--- src/rtl/pipe_ctrl_pkg.sv ---
// Shared constants for the pipeline sequencer: hold-level encodings, FSM states and boot vector.
package pipe_ctrl_pkg;

    localparam logic [1:0] HOLD_NONE = 2'b00;
    localparam logic [1:0] HOLD_PC   = 2'b01;
    localparam logic [1:0] HOLD_IF   = 2'b10;
    localparam logic [1:0] HOLD_ID   = 2'b11;

    localparam logic [31:0] RESET_ADDR_DEFAULT = 32'h0000_0000;

    typedef enum logic [1:0] {
        ST_BOOT = 2'd0,
        ST_RUN  = 2'd1,
        ST_PEND = 2'd2
    } state_e;

endpackage

--- src/rtl/pipe_ctrl_pend.sv ---
// One-entry pending-redirect slot: an interrupt target always overwrites, a jump target
// only fills an empty slot, and a clear (redirect issued) beats any set.
module pipe_ctrl_pend #(
    parameter int ADDR_W = 32
) (
    input  logic              clk,
    input  logic              rst,
    input  logic              set_int_i,
    input  logic [ADDR_W-1:0] int_addr_i,
    input  logic              set_jump_i,
    input  logic [ADDR_W-1:0] jump_addr_i,
    input  logic              clr_i,
    output logic [ADDR_W-1:0] issue_addr_o
);

    logic              valid_q, valid_d;
    logic [ADDR_W-1:0] addr_q,  addr_d;

    always_comb begin
        valid_d = valid_q;
        addr_d  = addr_q;
        if (clr_i) begin
            valid_d = 1'b0;
        end else if (set_int_i) begin
            valid_d = 1'b1;
            addr_d  = int_addr_i;
        end else if (set_jump_i && !valid_q) begin
            valid_d = 1'b1;
            addr_d  = jump_addr_i;
        end
    end

    // An interrupt arriving in the issue cycle still wins over the stored target.
    assign issue_addr_o = set_int_i ? int_addr_i : addr_q;

    always_ff @(posedge clk) begin
        if (rst) begin
            valid_q <= 1'b0;
            addr_q  <= '0;
        end else begin
            valid_q <= valid_d;
            addr_q  <= addr_d;
        end
    end

endmodule

--- src/rtl/pipe_ctrl.sv ---
// Central pipeline sequencer: prioritises redirect/stall requests into PC and flush controls.
// Optional macro PIPE_CTRL_PERF_CNT_EN adds stall and redirect performance counters.
module pipe_ctrl
    import pipe_ctrl_pkg::*;
#(
    parameter int                ADDR_W     = 32,
    parameter logic [ADDR_W-1:0] RESET_ADDR = ADDR_W'(RESET_ADDR_DEFAULT)
) (
    input  logic              clk,
    input  logic              rst,
    input  logic              jump_flag_ex_i,
    input  logic [ADDR_W-1:0] jump_addr_ex_i,
    input  logic              hold_ex_i,
    input  logic              hold_bus_i,
    input  logic              int_assert_i,
    input  logic [ADDR_W-1:0] int_addr_i,
    output logic              int_ack_o,
    output logic [1:0]        hold_flag_o,
    output logic              jump_flag_o,
    output logic [ADDR_W-1:0] jump_addr_o,
`ifdef PIPE_CTRL_PERF_CNT_EN
    output logic [31:0]       stall_cnt_o,
    output logic [31:0]       redirect_cnt_o,
`endif
    output logic              flush_o
);

    state_e            state_q, state_d;
    logic [1:0]        hold_flag_q, hold_flag_d;
    logic              jump_flag_q, jump_flag_d;
    logic [ADDR_W-1:0] jump_addr_q, jump_addr_d;
    logic              flush_q, flush_d;
    logic              int_ack_q, int_ack_d;

    logic              pend_set_int, pend_set_jump, pend_clr;
    logic [ADDR_W-1:0] pend_issue_addr;

    pipe_ctrl_pend #(
        .ADDR_W (ADDR_W)
    ) u_pend (
        .clk          (clk),
        .rst          (rst),
        .set_int_i    (pend_set_int),
        .int_addr_i   (int_addr_i),
        .set_jump_i   (pend_set_jump),
        .jump_addr_i  (jump_addr_ex_i),
        .clr_i        (pend_clr),
        .issue_addr_o (pend_issue_addr)
    );

    always_comb begin
        state_d       = state_q;
        hold_flag_d   = HOLD_NONE;
        jump_flag_d   = 1'b0;
        jump_addr_d   = '0;
        flush_d       = 1'b0;
        int_ack_d     = 1'b0;
        pend_set_int  = 1'b0;
        pend_set_jump = 1'b0;
        pend_clr      = 1'b0;
        case (state_q)
            ST_BOOT: begin
                jump_flag_d = 1'b1;
                jump_addr_d = RESET_ADDR;
                flush_d     = 1'b1;
                state_d     = ST_RUN;
            end
            ST_RUN: begin
                // A redirect that meets a bus stall is parked rather than dropped.
                if ((int_assert_i || jump_flag_ex_i) && hold_bus_i) begin
                    pend_set_int  = int_assert_i;
                    pend_set_jump = jump_flag_ex_i;
                    int_ack_d     = int_assert_i;
                    hold_flag_d   = HOLD_ID;
                    state_d       = ST_PEND;
                end else if (int_assert_i) begin
                    jump_flag_d = 1'b1;
                    jump_addr_d = int_addr_i;
                    flush_d     = 1'b1;
                    int_ack_d   = 1'b1;
                end else if (jump_flag_ex_i) begin
                    jump_flag_d = 1'b1;
                    jump_addr_d = jump_addr_ex_i;
                    flush_d     = 1'b1;
                end else if (hold_bus_i) begin
                    hold_flag_d = HOLD_ID;
                end else if (hold_ex_i) begin
                    hold_flag_d = HOLD_IF;
                end
            end
            ST_PEND: begin
                pend_set_int = int_assert_i;
                int_ack_d    = int_assert_i;
                if (hold_bus_i) begin
                    hold_flag_d = HOLD_ID;
                end else begin
                    jump_flag_d = 1'b1;
                    jump_addr_d = pend_issue_addr;
                    flush_d     = 1'b1;
                    pend_clr    = 1'b1;
                    state_d     = ST_RUN;
                end
            end
            default: begin
                state_d = ST_BOOT;
            end
        endcase
    end

    always_ff @(posedge clk) begin
        if (rst) begin
            state_q     <= ST_BOOT;
            hold_flag_q <= HOLD_ID;
            jump_flag_q <= 1'b0;
            jump_addr_q <= '0;
            flush_q     <= 1'b1;
            int_ack_q   <= 1'b0;
        end else begin
            state_q     <= state_d;
            hold_flag_q <= hold_flag_d;
            jump_flag_q <= jump_flag_d;
            jump_addr_q <= jump_addr_d;
            flush_q     <= flush_d;
            int_ack_q   <= int_ack_d;
        end
    end

    assign hold_flag_o = hold_flag_q;
    assign jump_flag_o = jump_flag_q;
    assign jump_addr_o = jump_addr_q;
    assign flush_o     = flush_q;
    assign int_ack_o   = int_ack_q;

`ifdef PIPE_CTRL_PERF_CNT_EN
    logic [31:0] stall_cnt_q, stall_cnt_d;
    logic [31:0] redirect_cnt_q, redirect_cnt_d;

    // Counters advance together with the output register they observe.
    always_comb begin
        stall_cnt_d    = stall_cnt_q + {31'd0, (hold_flag_d != HOLD_NONE)};
        redirect_cnt_d = redirect_cnt_q + {31'd0, jump_flag_d};
    end

    always_ff @(posedge clk) begin
        if (rst) begin
            stall_cnt_q    <= '0;
            redirect_cnt_q <= '0;
        end else begin
            stall_cnt_q    <= stall_cnt_d;
            redirect_cnt_q <= redirect_cnt_d;
        end
    end

    assign stall_cnt_o    = stall_cnt_q;
    assign redirect_cnt_o = redirect_cnt_q;
`endif

endmodule

--- config.mk ---
export PLATFORM = asap7
export DESIGN_NAME = pipe_ctrl
export DESIGN_NICKNAME = d
export VERILOG_FILES = /design/src/rtl/pipe_ctrl_pkg.sv /design/src/rtl/pipe_ctrl_pend.sv /design/src/rtl/pipe_ctrl.sv
export SDC_FILE = /design/constraint.sdc
export NUM_CORES = 1
export LEC_CHECK = 0
export BUFFER_PORTS_ARGS = -buffer_cell BUFx2_ASAP7_75t_R
export CAP_MARGIN = 25
export CORE_MARGIN = 1
export CORE_UTILIZATION = 48
export CORNER = BC
export CTS_BUF_LIST = BUFx8_ASAP7_75t_R
export CTS_CLUSTER_DIAMETER = 8
export CTS_CLUSTER_SIZE = 24
export DETAILED_ROUTE_END_ITERATION = 10
export PLACE_DENSITY = 0.79
export SYNTH_ARGS = -nofsm -noshare
export SYNTH_HDL_FRONTEND = slang
export SYNTH_SLANG_ARGS = --single-unit
--- constraint.sdc ---
# times in ps, capacitances in fF
create_clock -name clk -period 195 [get_ports clk]
set_input_delay 39 -clock clk [delete_from_list [all_inputs] [get_ports clk]]
set_output_delay 39 -clock clk [all_outputs]
set_load 2 [all_outputs]
Yosys cells after proc, flatten, opt, wreduce, memory -nomap -nowiden:

Index checks and enable logic that the tools add are counted.

* register bits: 72
* bits in latches: 0
* RAM bits: 0
* memories: 0
* output and inout port bits: 37
* word-level logic and storage cells: 55
* input port bits: 70
* memory bits (read-only): 0

* shift operators: 0
* equality and inequality tests: 4
* multipliers: 0
* magnitude comparators: 0
* div/mod/pow operators: 0
* add/subtract/negate cells: 0
* mux-type cells: 33
* reduce and logical (&&, ||, !) cells: 9
* bitwise gates (word level): 1

Operators by type and width (count)
* two-way mux 32 bit: 7
* one-hot mux 32 bit (2 select lines): 1
* two-way mux 2 bit: 8
* two-way mux 1 bit: 12
* one-hot mux 2 bit (3 select lines): 1
* != test 2 bit, second input constant: 2
* one-hot mux 1 bit (2 select lines): 2
* one-hot mux 2 bit (2 select lines): 1
* AND reduction 2 bit: 2
* one-hot mux 1 bit (3 select lines): 1
* equality test 2 x 1 -> 1 bit, second input constant: 1
* equality test 2 bit, second input constant: 1
* logical AND 1 bit: 2
* zero test 2 bit: 1
* nonzero test 2 bit: 1
* OR reduction 2 bit: 1
* zero test 1 bit: 1
* logical OR 1 bit: 1
* NOT 1 bit: 1

Logic depth before layout (Yosys ltp):

Gate-level depths: netlist of the first run.

* depth after elaboration: 7
* gate-level depth with buffers: 7
* mapped depth without buffers: 4

Cells and area by module:

Synthesis of the first run repeated with hierarchy kept, for this count alone.

* cell total of the unflattened synthesis: 504
* area total of the unflattened synthesis: 58.335 sq um

Modules (own cells, without submodules)
* pipe_ctrl: cells each 250, sequential area each 11.372 sq um, instances 1, area an instance 30.122 sq um
* pipe_ctrl_pend: cells each 254, sequential area each 9.623 sq um, instances 1, area an instance 28.212 sq um

Least setup slack after synthesis of the first run:

No wires, ideal clock.

* kind: reg-to-reg
* from: register state_q[1]
* to: register u_pend.addr_q[26]
* library setup time: 15.1 ps
* stages on the path, launching flop included: 8
* path buffers: 3
* data arrival time: 161.5 ps
* period minus slack after synthesis: 176.6 ps
* required time: 179.9 ps
* slack: 18.4 ps
* cell sequence: DFFHQNx1 > BUFx4f > INVx3 > AND4x1 > BUFx6f > BUFx4f > OA31x2 > OA31x2

* cells in the longest elaborated chain, start to end: 5
* elaborated cells between the ends (all ways): 10
* those cells by class: 2 x eq/ne; 4 x mux; 1 x bitwise; 3 x reduce/logical

Ends and longest elaborated chain
* start: declaration: RTL line pipe_ctrl.sv:28 `state_e state_q, state_d;`
* start signal: assignment: RTL line pipe_ctrl.sv:119 `state_q <= state_d;`
* equality test 2 x 1 -> 1 bit: RTL line pipe_ctrl.sv:61 `case (state_q)`
* two-way mux 1 bit: RTL line pipe_ctrl.sv:61
* logical AND 1 bit: RTL line pipe_ctrl_pend.sv:27 `end else if (set_jump_i && !valid_q) begin`
* nonzero test 2 bit (no source line)
* AND reduction 2 bit (no source line)
* end signal: assignment: RTL line pipe_ctrl_pend.sv:42 `addr_q <= addr_d;`
* end: declaration: RTL line pipe_ctrl_pend.sv:17 `logic [ADDR_W-1:0] addr_q, addr_d;`

Several ways; a longest one is shown, not always the timed one.
A chain may end at the register's enable or synchronous reset.

Final worst setup path of the first run:

* from: register state_q[1]
* to: register u_pend.addr_q[27]

Same word-level chain as after synthesis.

==> metrics.txt, run 1 <==
status=finished, final reports clean; final period utilization=0.9504; total negative setup slack=0 ps; Cell Area, Synth=71.09 um^2; post-synthesis compound-gate area fraction=0.4005; PortBufs=106; largest family of logic cells by synthesized area=compound AO/OA/AOI/OAI gates; final routed DRC violation total=0; CP required=232 ps; CP Max Fanout=18; WP data arrival=222 ps; WL M4=177 um; Top FF cell, synth=DFFHQNx1; Num CTS Buffers=9; Mapped Nets=619; detailed-route wire length per cell=2.104 um; Slew Limit Headroom=0.6851; Mean Syn Cell Area=0.1295 um^2; iteration-0 DRC count of the detailed router=141; worst-skew pair later-pin latency=40 ps; WL M2=574 um; P per Cell Area=16,950 nW/um^2; RSZ-0062 raised after global routing=no; r2r worst-path depth=6; synth cell count leaders=93 x OA21x2, 73 x INVx1, 72 x DFFHQNx1; top cells by area, synth=DFFHQNx1 30%, OA31x2 20%, OA21x2 13%; share of the synthesized area in the top cell type=0.2953; vias in the first global route=5,116; post-synthesis sequential element count=72; Die X=14.17 um; CP Capture Type=flip-flop; Final GP Congestion=0.5368; dominant cell type by area after synthesis=DFFHQNx1; Adder-Cell Fraction of Synth Area=0; Cell Rows=44; Root Driver=BUFx8; worst hold path depth=2; fillcell total=722; HP Class=in -> reg; DR vias=5,410; Async S/R FF share, synth=0; total track usage=0.09697; antenna viol nets, final=0; antenna cells=0; first-pass GRT wire length=2460 um; Bufs on Longest Clock Path=2; crit path time final=185.3 ps; Max VDD drop=4829 uV; layout cell share with drive strength beyond 1=0.5886; design area=81.82 um^2; critical path class=reg -> reg; xor/xnor share of the synthesized area=0.002256; hold-fix buffer count after cts=0; highest metal used=M5; Detailed Route WL=1551 um; Post-CTS Setup Bufs=0; starting density of the core=0.4947; I/O Pins=107; Vias/cell=7.341; grt ovf=0; core area=143.7 um^2; fmax=5396 MHz; clk sinks=72; Critical Path Source Type=flip-flop; maximum number of pins on one net before global-route repair=50; Final Slew Violations=0; final core area utilization=0.5694; hpwl dp=1100 um; Final nets=716; placed cell area=79.88 um^2; simple-gate area share of the yosys netlist=0.1809; top-count cell post-synth=OA21x2; area grow syn2layout=15.09%; htree depth=3; routed wl M3=725 um; router iterations before antenna repair=4; clock skew=1.876 ps; CTS resizes=0; yosys warns=1; Pwr Total=0.001387 W; maxcap violations=0; Synth cell types=26; total die area=200.8 um^2; sequential-to-total area share from yosys stat=0.2953; Die Y-Extent=14.17 um; Least-Margin Pin Slew=100.8 ps; Syn Inst Count=549; hold_ws=10.58 ps; Worst-path clk slew=11 ps; final setup vio count=0; final hold vios=0; CTS tree=built; leakage power=55.52 nW
-- cell usage in the layout (no fill, tap or decap) --
cell	Yosys	layout
XOR2x2	1	1
OAI21x1	1	1
OR2x2	1	1
OA21x2	93	93
AO21x1	6	6
AO32x1	1	1
NOR2x2	1	1
NOR3x1	1	1
NAND2x1	2	2
OA211x2	35	35
NOR2x1	32	32
AOI22x1	1	1
INVx1	73	76
OR4x1	1	1
OA31x2	64	64
BUFx8	0	10
DFFHQNx1	72	72
BUFx2	41	106
AND3x1	69	69
BUFx3	1	23
AND2x2	33	33
BUFx6f	8	12
AND4x1	2	2
INVx3	2	2
INVx2	0	1
OR3x1	3	3
-- path summary, 6_finish.rpt --
kind	start	to	slack [ps]
max	state_q[1]$_SDFFE_PP0P_	u_pend.addr_q[27]$_SDFFE_PP0P_	10
min	rst	jump_flag_o$_SDFF_PP0_	11
max reg2reg	state_q[1]$_SDFFE_PP0P_	u_pend.addr_q[27]$_SDFFE_PP0P_	10
min reg2reg	u_pend.valid_q$_SDFFE_PP0P_	u_pend.valid_q$_SDFFE_PP0P_	60
-- registers in the layout (all words and copies together), names as in the netlist --
name,cells
flush_o,1
state_q,2
hold_flag_o,2
u_pend.addr_q,32
int_ack_o,1
u_pend.valid_q,1
jump_flag_o,1
jump_addr_o,32
-- cell families (layout without fill, tap and decap cells) --
logic type,count (synthesis),count (layout)
AOI/OAI and AO/OA,201,201
DFF,72,72
and+or+nand+nor,145,145
buffers and inverters,130,230
xor gates and xnor gates,1,1
-- routing by layer --
layer	GRT usage	vias to the layer above
M1	-	2094
M2	0.2194	2852
M3	0.1880	386
M4	0.02759	78
M5	0.03804	0
M6	0	0
M7	0	-
-- critical path, stage by stage (launching register included) --
cell	delay [ps]
DFFHQNx1	48
INVx3	14
AND4x1	28
BUFx6f	22
NOR2x2	17
BUFx6f	22
OA31x2	19
-- per-stage QoR --
step / worst slack, ps / std cells
6_report: 9.666 / 737
5_1_grt: 7.347 / 737
4_1_cts: 16.24 / 737
3_5_place_dp: 3.601 / 723
3_3_place_gp: 5.533 / 723
2_1_floorplan: 18.35 / 549
-- where the power goes --
| part | internal [W] | leakage [nW] | switching (W) |
|---|---|---|---|
| Sequential | 0.000600 | 11.7 | 0.0000186 |
| Combinational | 0.000173 | 42.2 | 0.000161 |
| Clock | 0.000236 | 1.60 | 0.000198 |
-- area by class of cell --
cell class                 instances  area (um^2)  share of cell area
multi-input combinational        347        41.49              0.5071
timing repair buffer             141        11.49              0.1404
inverter                          75        3.339             0.04081
tap                               88        2.566             0.03136
clock inverter                     4       0.1895            0.002316
sequential                        72        21.00              0.2566
clock buffer                      10        1.750             0.02138
(Power assumes the default switching activity.)
==> run 2: changes to the inputs <==
--- a/config.mk
+++ b/config.mk
@@ -5,7 +5,7 @@
 export SDC_FILE = /design/constraint.sdc
 export NUM_CORES = 1
 export LEC_CHECK = 0
-export BUFFER_PORTS_ARGS = -buffer_cell BUFx2_ASAP7_75t_R
+export BUFFER_PORTS_ARGS = -buffer_cell BUFx4_ASAP7_75t_R
 export CAP_MARGIN = 25
 export CORE_MARGIN = 1
 export CORE_UTILIZATION = 48
==> run 2 against run 1 <==
  * Combinational power increased by 7.5%
  * Cell area grew 4.5%
  * Power grew 3.9%
  * Critical endpoint is now u_pend.addr_q[24]$_SDFFE_PP0P_
  * Largest power group unchanged
==> metrics.txt, run 2 (synthesized netlist as in run 1, its figures left out) <==
most used cell, CP=BUFx3; buffers plus inverters on the worst setup path=3; clock skew=2.049 ps; area grow syn2layout=20.28%; CP max stage delay=50 ps; total negative setup slack=0 ps; vias in the first global route=5,095; final period utilization=0.9421; worst r2r src=state_q[0]$_SDFFE_PP0P_; final routed DRC violation total=0; htree depth=3; worst path cell trace=INVx1 > BUFx3 > AND3x1 > BUFx3 > OA211x2 > OA31x2; P per Cell Area=16,860 nW/um^2; router iterations before antenna repair=4; RSZ-0062 raised after global routing=no; PortBufs=106; sequential share of power=0.429; Detailed Route WL=1576 um; status=finished, final reports clean; fmax=5443 MHz; HP Class=in -> reg; I/O Pins=107; critical path class=reg -> reg; r2r worst-path depth=6; DR vias=5,428; Post-CTS Setup Bufs=0; WP data arrival=217 ps; crit path time final=183.7 ps; Least-Margin Pin Slew=96.06 ps; R2R Path End=u_pend.addr_q[24]$_SDFFE_PP0P_; Net Sw Power=0.0004000 W; maximum number of pins on one net before global-route repair=50; Cell Rows=44; antenna viol nets, final=0; CP Max Fanout=17; detailed-route wire length per cell=2.124 um; Vias/cell=7.315; leakage power=59.94 nW; iteration-0 DRC count of the detailed router=150; clk sinks=72; Final nets=719; grt ovf=0; antenna cells=0; Die X=14.17 um; Crit path max-delay family=buffers and inverters; Root Driver=BUFx8; hold-fix buffer count after cts=0; switch share=0.2774; placed insts=726; most frequent cells in the layout=106 x BUFx4, 93 x OA21x2, 73 x INVx1; total track usage=0.09813; CTS tree=built; Die Y-Extent=14.17 um; Num CTS Buffers=9; Bufs on Longest Clock Path=2; final hold vios=0; Pwr Total=0.001442 W; Final GP Congestion=0.5433; internal power=0.001042 W; first-pass GRT wire length=2473 um; CP Capture Type=flip-flop; total die area=200.8 um^2; CP required=228 ps; hpwl dp=1122 um; Final Slew Violations=0; Slew Limit Headroom=0.6998; Worst Hold Launch=rst; worst-skew pair later-pin latency=40 ps; Max VDD drop=4915 uV; worst reg2reg setup slack=11 ps; Logic pwr share=0.249; layout cell share with drive strength beyond 1=0.5963; CTS resizes=0; Critical Path Source Type=flip-flop; maxcap violations=0; fin cells=742; final setup vio count=0; Worst-path clk slew=12 ps; core area=143.7 um^2; commonest non-fill, non-tap cell in the layout=BUFx4; worst hold path endpoint=u_pend.valid_q$_SDFFE_PP0P_; worst hold path depth=2; starting density of the core=0.4947; crit path max-delay cell type=DFFHQNx1; Clk pwr share=0.321
## run 2: layout make-up
cell class                      instances  area [um^2]
Clock buffer                           10        1.750
Inverter                               75        3.339
Sequential cell                        72        21.00
Fill cell                             699        58.19
Timing Repair Buffer                  144        14.96
Multi-Input combinational cell        347        41.49
Tap cell                               88        2.566
Clock inverter                          6       0.4082
## run 2: metal layers
metal | GRT usage | wire, um
M6 | 0 | 0
M5 | 0.03405 | 72
M4 | 0.02518 | 181
M7 | 0 | 0
M3 | 0.2003 | 763
M2 | 0.2163 | 559
## run 2: how the worst max path moves through the flow
stage                                 start                              to  slack [ps]  depth (start not counted)
floorplan           state_q[1]$_SDFFE_PP0P_  u_pend.addr_q[26]$_SDFFE_PP0P_          18                          7
global placement               int_assert_i  u_pend.addr_q[10]$_SDFFE_PP0P_           4                          6
detailed placement             int_assert_i   u_pend.addr_q[8]$_SDFFE_PP0P_           3                          6
CTS                 state_q[0]$_SDFFE_PP0P_  u_pend.addr_q[27]$_SDFFE_PP0P_          15                          6
global route        state_q[1]$_SDFFE_PP0P_  u_pend.addr_q[17]$_SDFFE_PP0P_           8                          5
finish              state_q[0]$_SDFFE_PP0P_  u_pend.addr_q[24]$_SDFFE_PP0P_          11                          6
## run 2: through the flow
step | instance area, um^2 | hold slack (ps) | utilization | setup WS (ps)
floorplan | 71.09 | 35.01 | - | 18.35
global placement | 83.35 | 54.92 | 0.5801 | 4.108
detailed placement | 83.35 | 54.55 | 0.5801 | 2.673
CTS | 85.51 | 10.44 | 0.5951 | 14.70
global route | 85.51 | 10.12 | 0.5951 | 7.762
finish | 85.51 | 11.32 | 0.5951 | 11.28
## run 2: power by group through the flow
| stage | clock network, W | registers (W) | logic, W |
|---|---|---|---|
| final | 0.000463 | 0.000619 | 0.000359 |
| after global routing | 0.000487 | 0.000620 | 0.000372 |
| after CTS | 0.000466 | 0.000619 | 0.000358 |
| after detailed placement | 0 | 0.000635 | 0.000357 |
| after global placement | 0 | 0.000635 | 0.000352 |
| after floorplan | 0 | 0.000632 | 0.000264 |
==> run 3: changes to the inputs <==
--- a/config.mk
+++ b/config.mk
@@ -10,10 +10,11 @@
 export CORE_MARGIN = 1
 export CORE_UTILIZATION = 48
 export CORNER = BC
-export CTS_BUF_LIST = BUFx8_ASAP7_75t_R
+export CTS_BUF_LIST = BUFx4_ASAP7_75t_R BUFx8_ASAP7_75t_R
 export CTS_CLUSTER_DIAMETER = 8
 export CTS_CLUSTER_SIZE = 24
 export DETAILED_ROUTE_END_ITERATION = 10
+export HOLD_SLACK_MARGIN = 8.0
 export PLACE_DENSITY = 0.79
 export SYNTH_ARGS = -nofsm -noshare
 export SYNTH_HDL_FRONTEND = slang
==> run 3 against run 2 <==
  * Die area unchanged
  * Sequential cell count unchanged
  * Sequential share of layout area up 0.15 points
  * Register-to-register slack worse by 2 ps
  * Non-clock buffer count up 2
  * Largest cell class unchanged
  * Highest routed layer unchanged
==> metrics.txt, run 3 (synthesized netlist as in run 1, its figures left out) <==
status=finished, final reports clean; most frequent cells in the layout=115 x BUFx4, 93 x OA21x2, 73 x INVx1; RSZ-0062 raised after global routing=no; clock skew=2.765 ps; area grow syn2layout=19.57%; GR M3 Demand/Resource=0.2005; Die Y-Extent=14.17 um; worst reg2reg setup slack=9 ps; M4 Resource Use GR=0.02961; Slew Limit Headroom=0.6970; worst-skew pair later-pin latency=48 ps; placed cell area=83.35 um^2; Final nets=721; dpl ws=2.673 ps; CTS resizes=0; CP Max Fanout=15; Multi-input gate area=41.49 um^2; worst r2r src=state_q[0]$_SDFFE_PP0P_; register area=21.00 um^2; Critical Path Source Type=flip-flop; fmax=5379 MHz; Least-Margin Pin Slew=96.96 ps; total track usage=0.09763; Max VDD drop=4201 uV; router iterations before antenna repair=4; commonest non-fill, non-tap cell in the layout=BUFx4; R2R Path End=u_pend.addr_q[11]$_SDFFE_PP0P_; Die X=14.17 um; Bufs on Longest Clock Path=2; layout cell share with drive strength beyond 1=0.5976; final hold vios=0; Worst Hold Launch=rst; Num CTS Buffers=9; fillcell total=702; CTS tree=built; Crit path max-delay family=flip-flops; worst hold path endpoint=jump_flag_o$_SDFF_PP0_; CP Capture Type=flip-flop; grt M2 use=0.2136; maximum number of pins on one net before global-route repair=50; P per Cell Area=15,680 nW/um^2; Root Driver=BUFx4; Worst-path clk slew=19 ps; grt ovf=0; hold-fix buffer count after cts=2; htree depth=3; PortBufs=106; Pwr Total=0.001333 W; final setup vio count=0; CP required=235 ps; buffers plus inverters on the worst setup path=2; starting density of the core=0.4947; crit path time final=185.9 ps; Vias/cell=7.296; Post-CTS Setup Bufs=0; total die area=200.8 um^2; Final GP Congestion=0.5433; r2r worst-path depth=5; maxcap violations=0; leakage power=59.35 nW; WP data arrival=225 ps; Final Slew Violations=0; DR vias=5,428; total negative setup slack=0 ps; Detailed Route WL=1572 um; core area=143.7 um^2; HP Class=in -> reg; clk sinks=72; design area=85.00 um^2; final routed DRC violation total=0; vias in the first global route=5,094; antenna cells=0; Final WS setup=9.082 ps; iteration-0 DRC count of the detailed router=117; I/O Pins=107; crit path max-delay cell type=DFFHQNx1; grt peak-use layer=M2; worst path cell trace=BUFx3 > AND2x2 > BUFx6f > OA211x2 > OA31x2; Cell Rows=44; final period utilization=0.9534; critical path class=reg -> reg; worst hold path depth=3; CP max stage delay=52 ps; first-pass GRT wire length=2461 um; antenna viol nets, final=0; detailed-route wire length per cell=2.113 um; hpwl dp=1122 um
run 3: changes by cell type in the layout (fill, tap and decap cells not counted), sizes merged:
cell  change
BUF       +2
run 3: how the worst max path moves through the flow:
stage / from / slack, ps / to / cells after the start
global placement: int_assert_i / 4 / u_pend.addr_q[10]$_SDFFE_PP0P_ / 6
detailed placement: int_assert_i / 3 / u_pend.addr_q[8]$_SDFFE_PP0P_ / 6
global route: state_q[1]$_SDFFE_PP0P_ / 7 / u_pend.addr_q[12]$_SDFFE_PP0P_ / 5
floorplan: state_q[1]$_SDFFE_PP0P_ / 18 / u_pend.addr_q[26]$_SDFFE_PP0P_ / 7
CTS: state_q[0]$_SDFFE_PP0P_ / 13 / u_pend.addr_q[28]$_SDFFE_PP0P_ / 6
finish: state_q[0]$_SDFFE_PP0P_ / 9 / u_pend.addr_q[11]$_SDFFE_PP0P_ / 5
run 3: cell type report:
cell class              instances  share of cell area
clock buffers                  10             0.01286
flip-flops and latches         72              0.2470
clock inverters                 6            0.004803
well taps                      88             0.03019
inverters                      75             0.03928
repair buffers                146              0.1777
multi-input cells             347              0.4882
run 3: metrics by stage:
| step | util | hold WS, ps | std cells |
|---|---|---|---|
| after floorplan | - | 35.01 | 549 |
| after global placement | 0.5801 | 54.92 | 726 |
| after detailed placement | 0.5801 | 54.55 | 726 |
| after CTS | 0.5915 | 13.89 | 744 |
| after global routing | 0.5915 | 12.72 | 744 |
| final | 0.5915 | 14.19 | 744 |
run 3: worst register-to-register path, stage by stage (launching register included):
cell and delay, ps:
DFFHQNx1 52, BUFx3 24, AND2x2 33, BUFx6f 24, OA211x2 26, OA31x2 19
run 3: routing by layer:
metal | part of all wire | routed length, um
M2 | 0.35 | 552
M7 | 0 | 0
M3 | 0.49 | 769
M6 | 0 | 0
M5 | 0.042 | 66
M4 | 0.12 | 184
run 3: where the power goes:
group | internal, W | switching, W
logic | 0.000199 | 0.000161
registers | 0.000596 | 0.0000196
clock network | 0.000146 | 0.000211
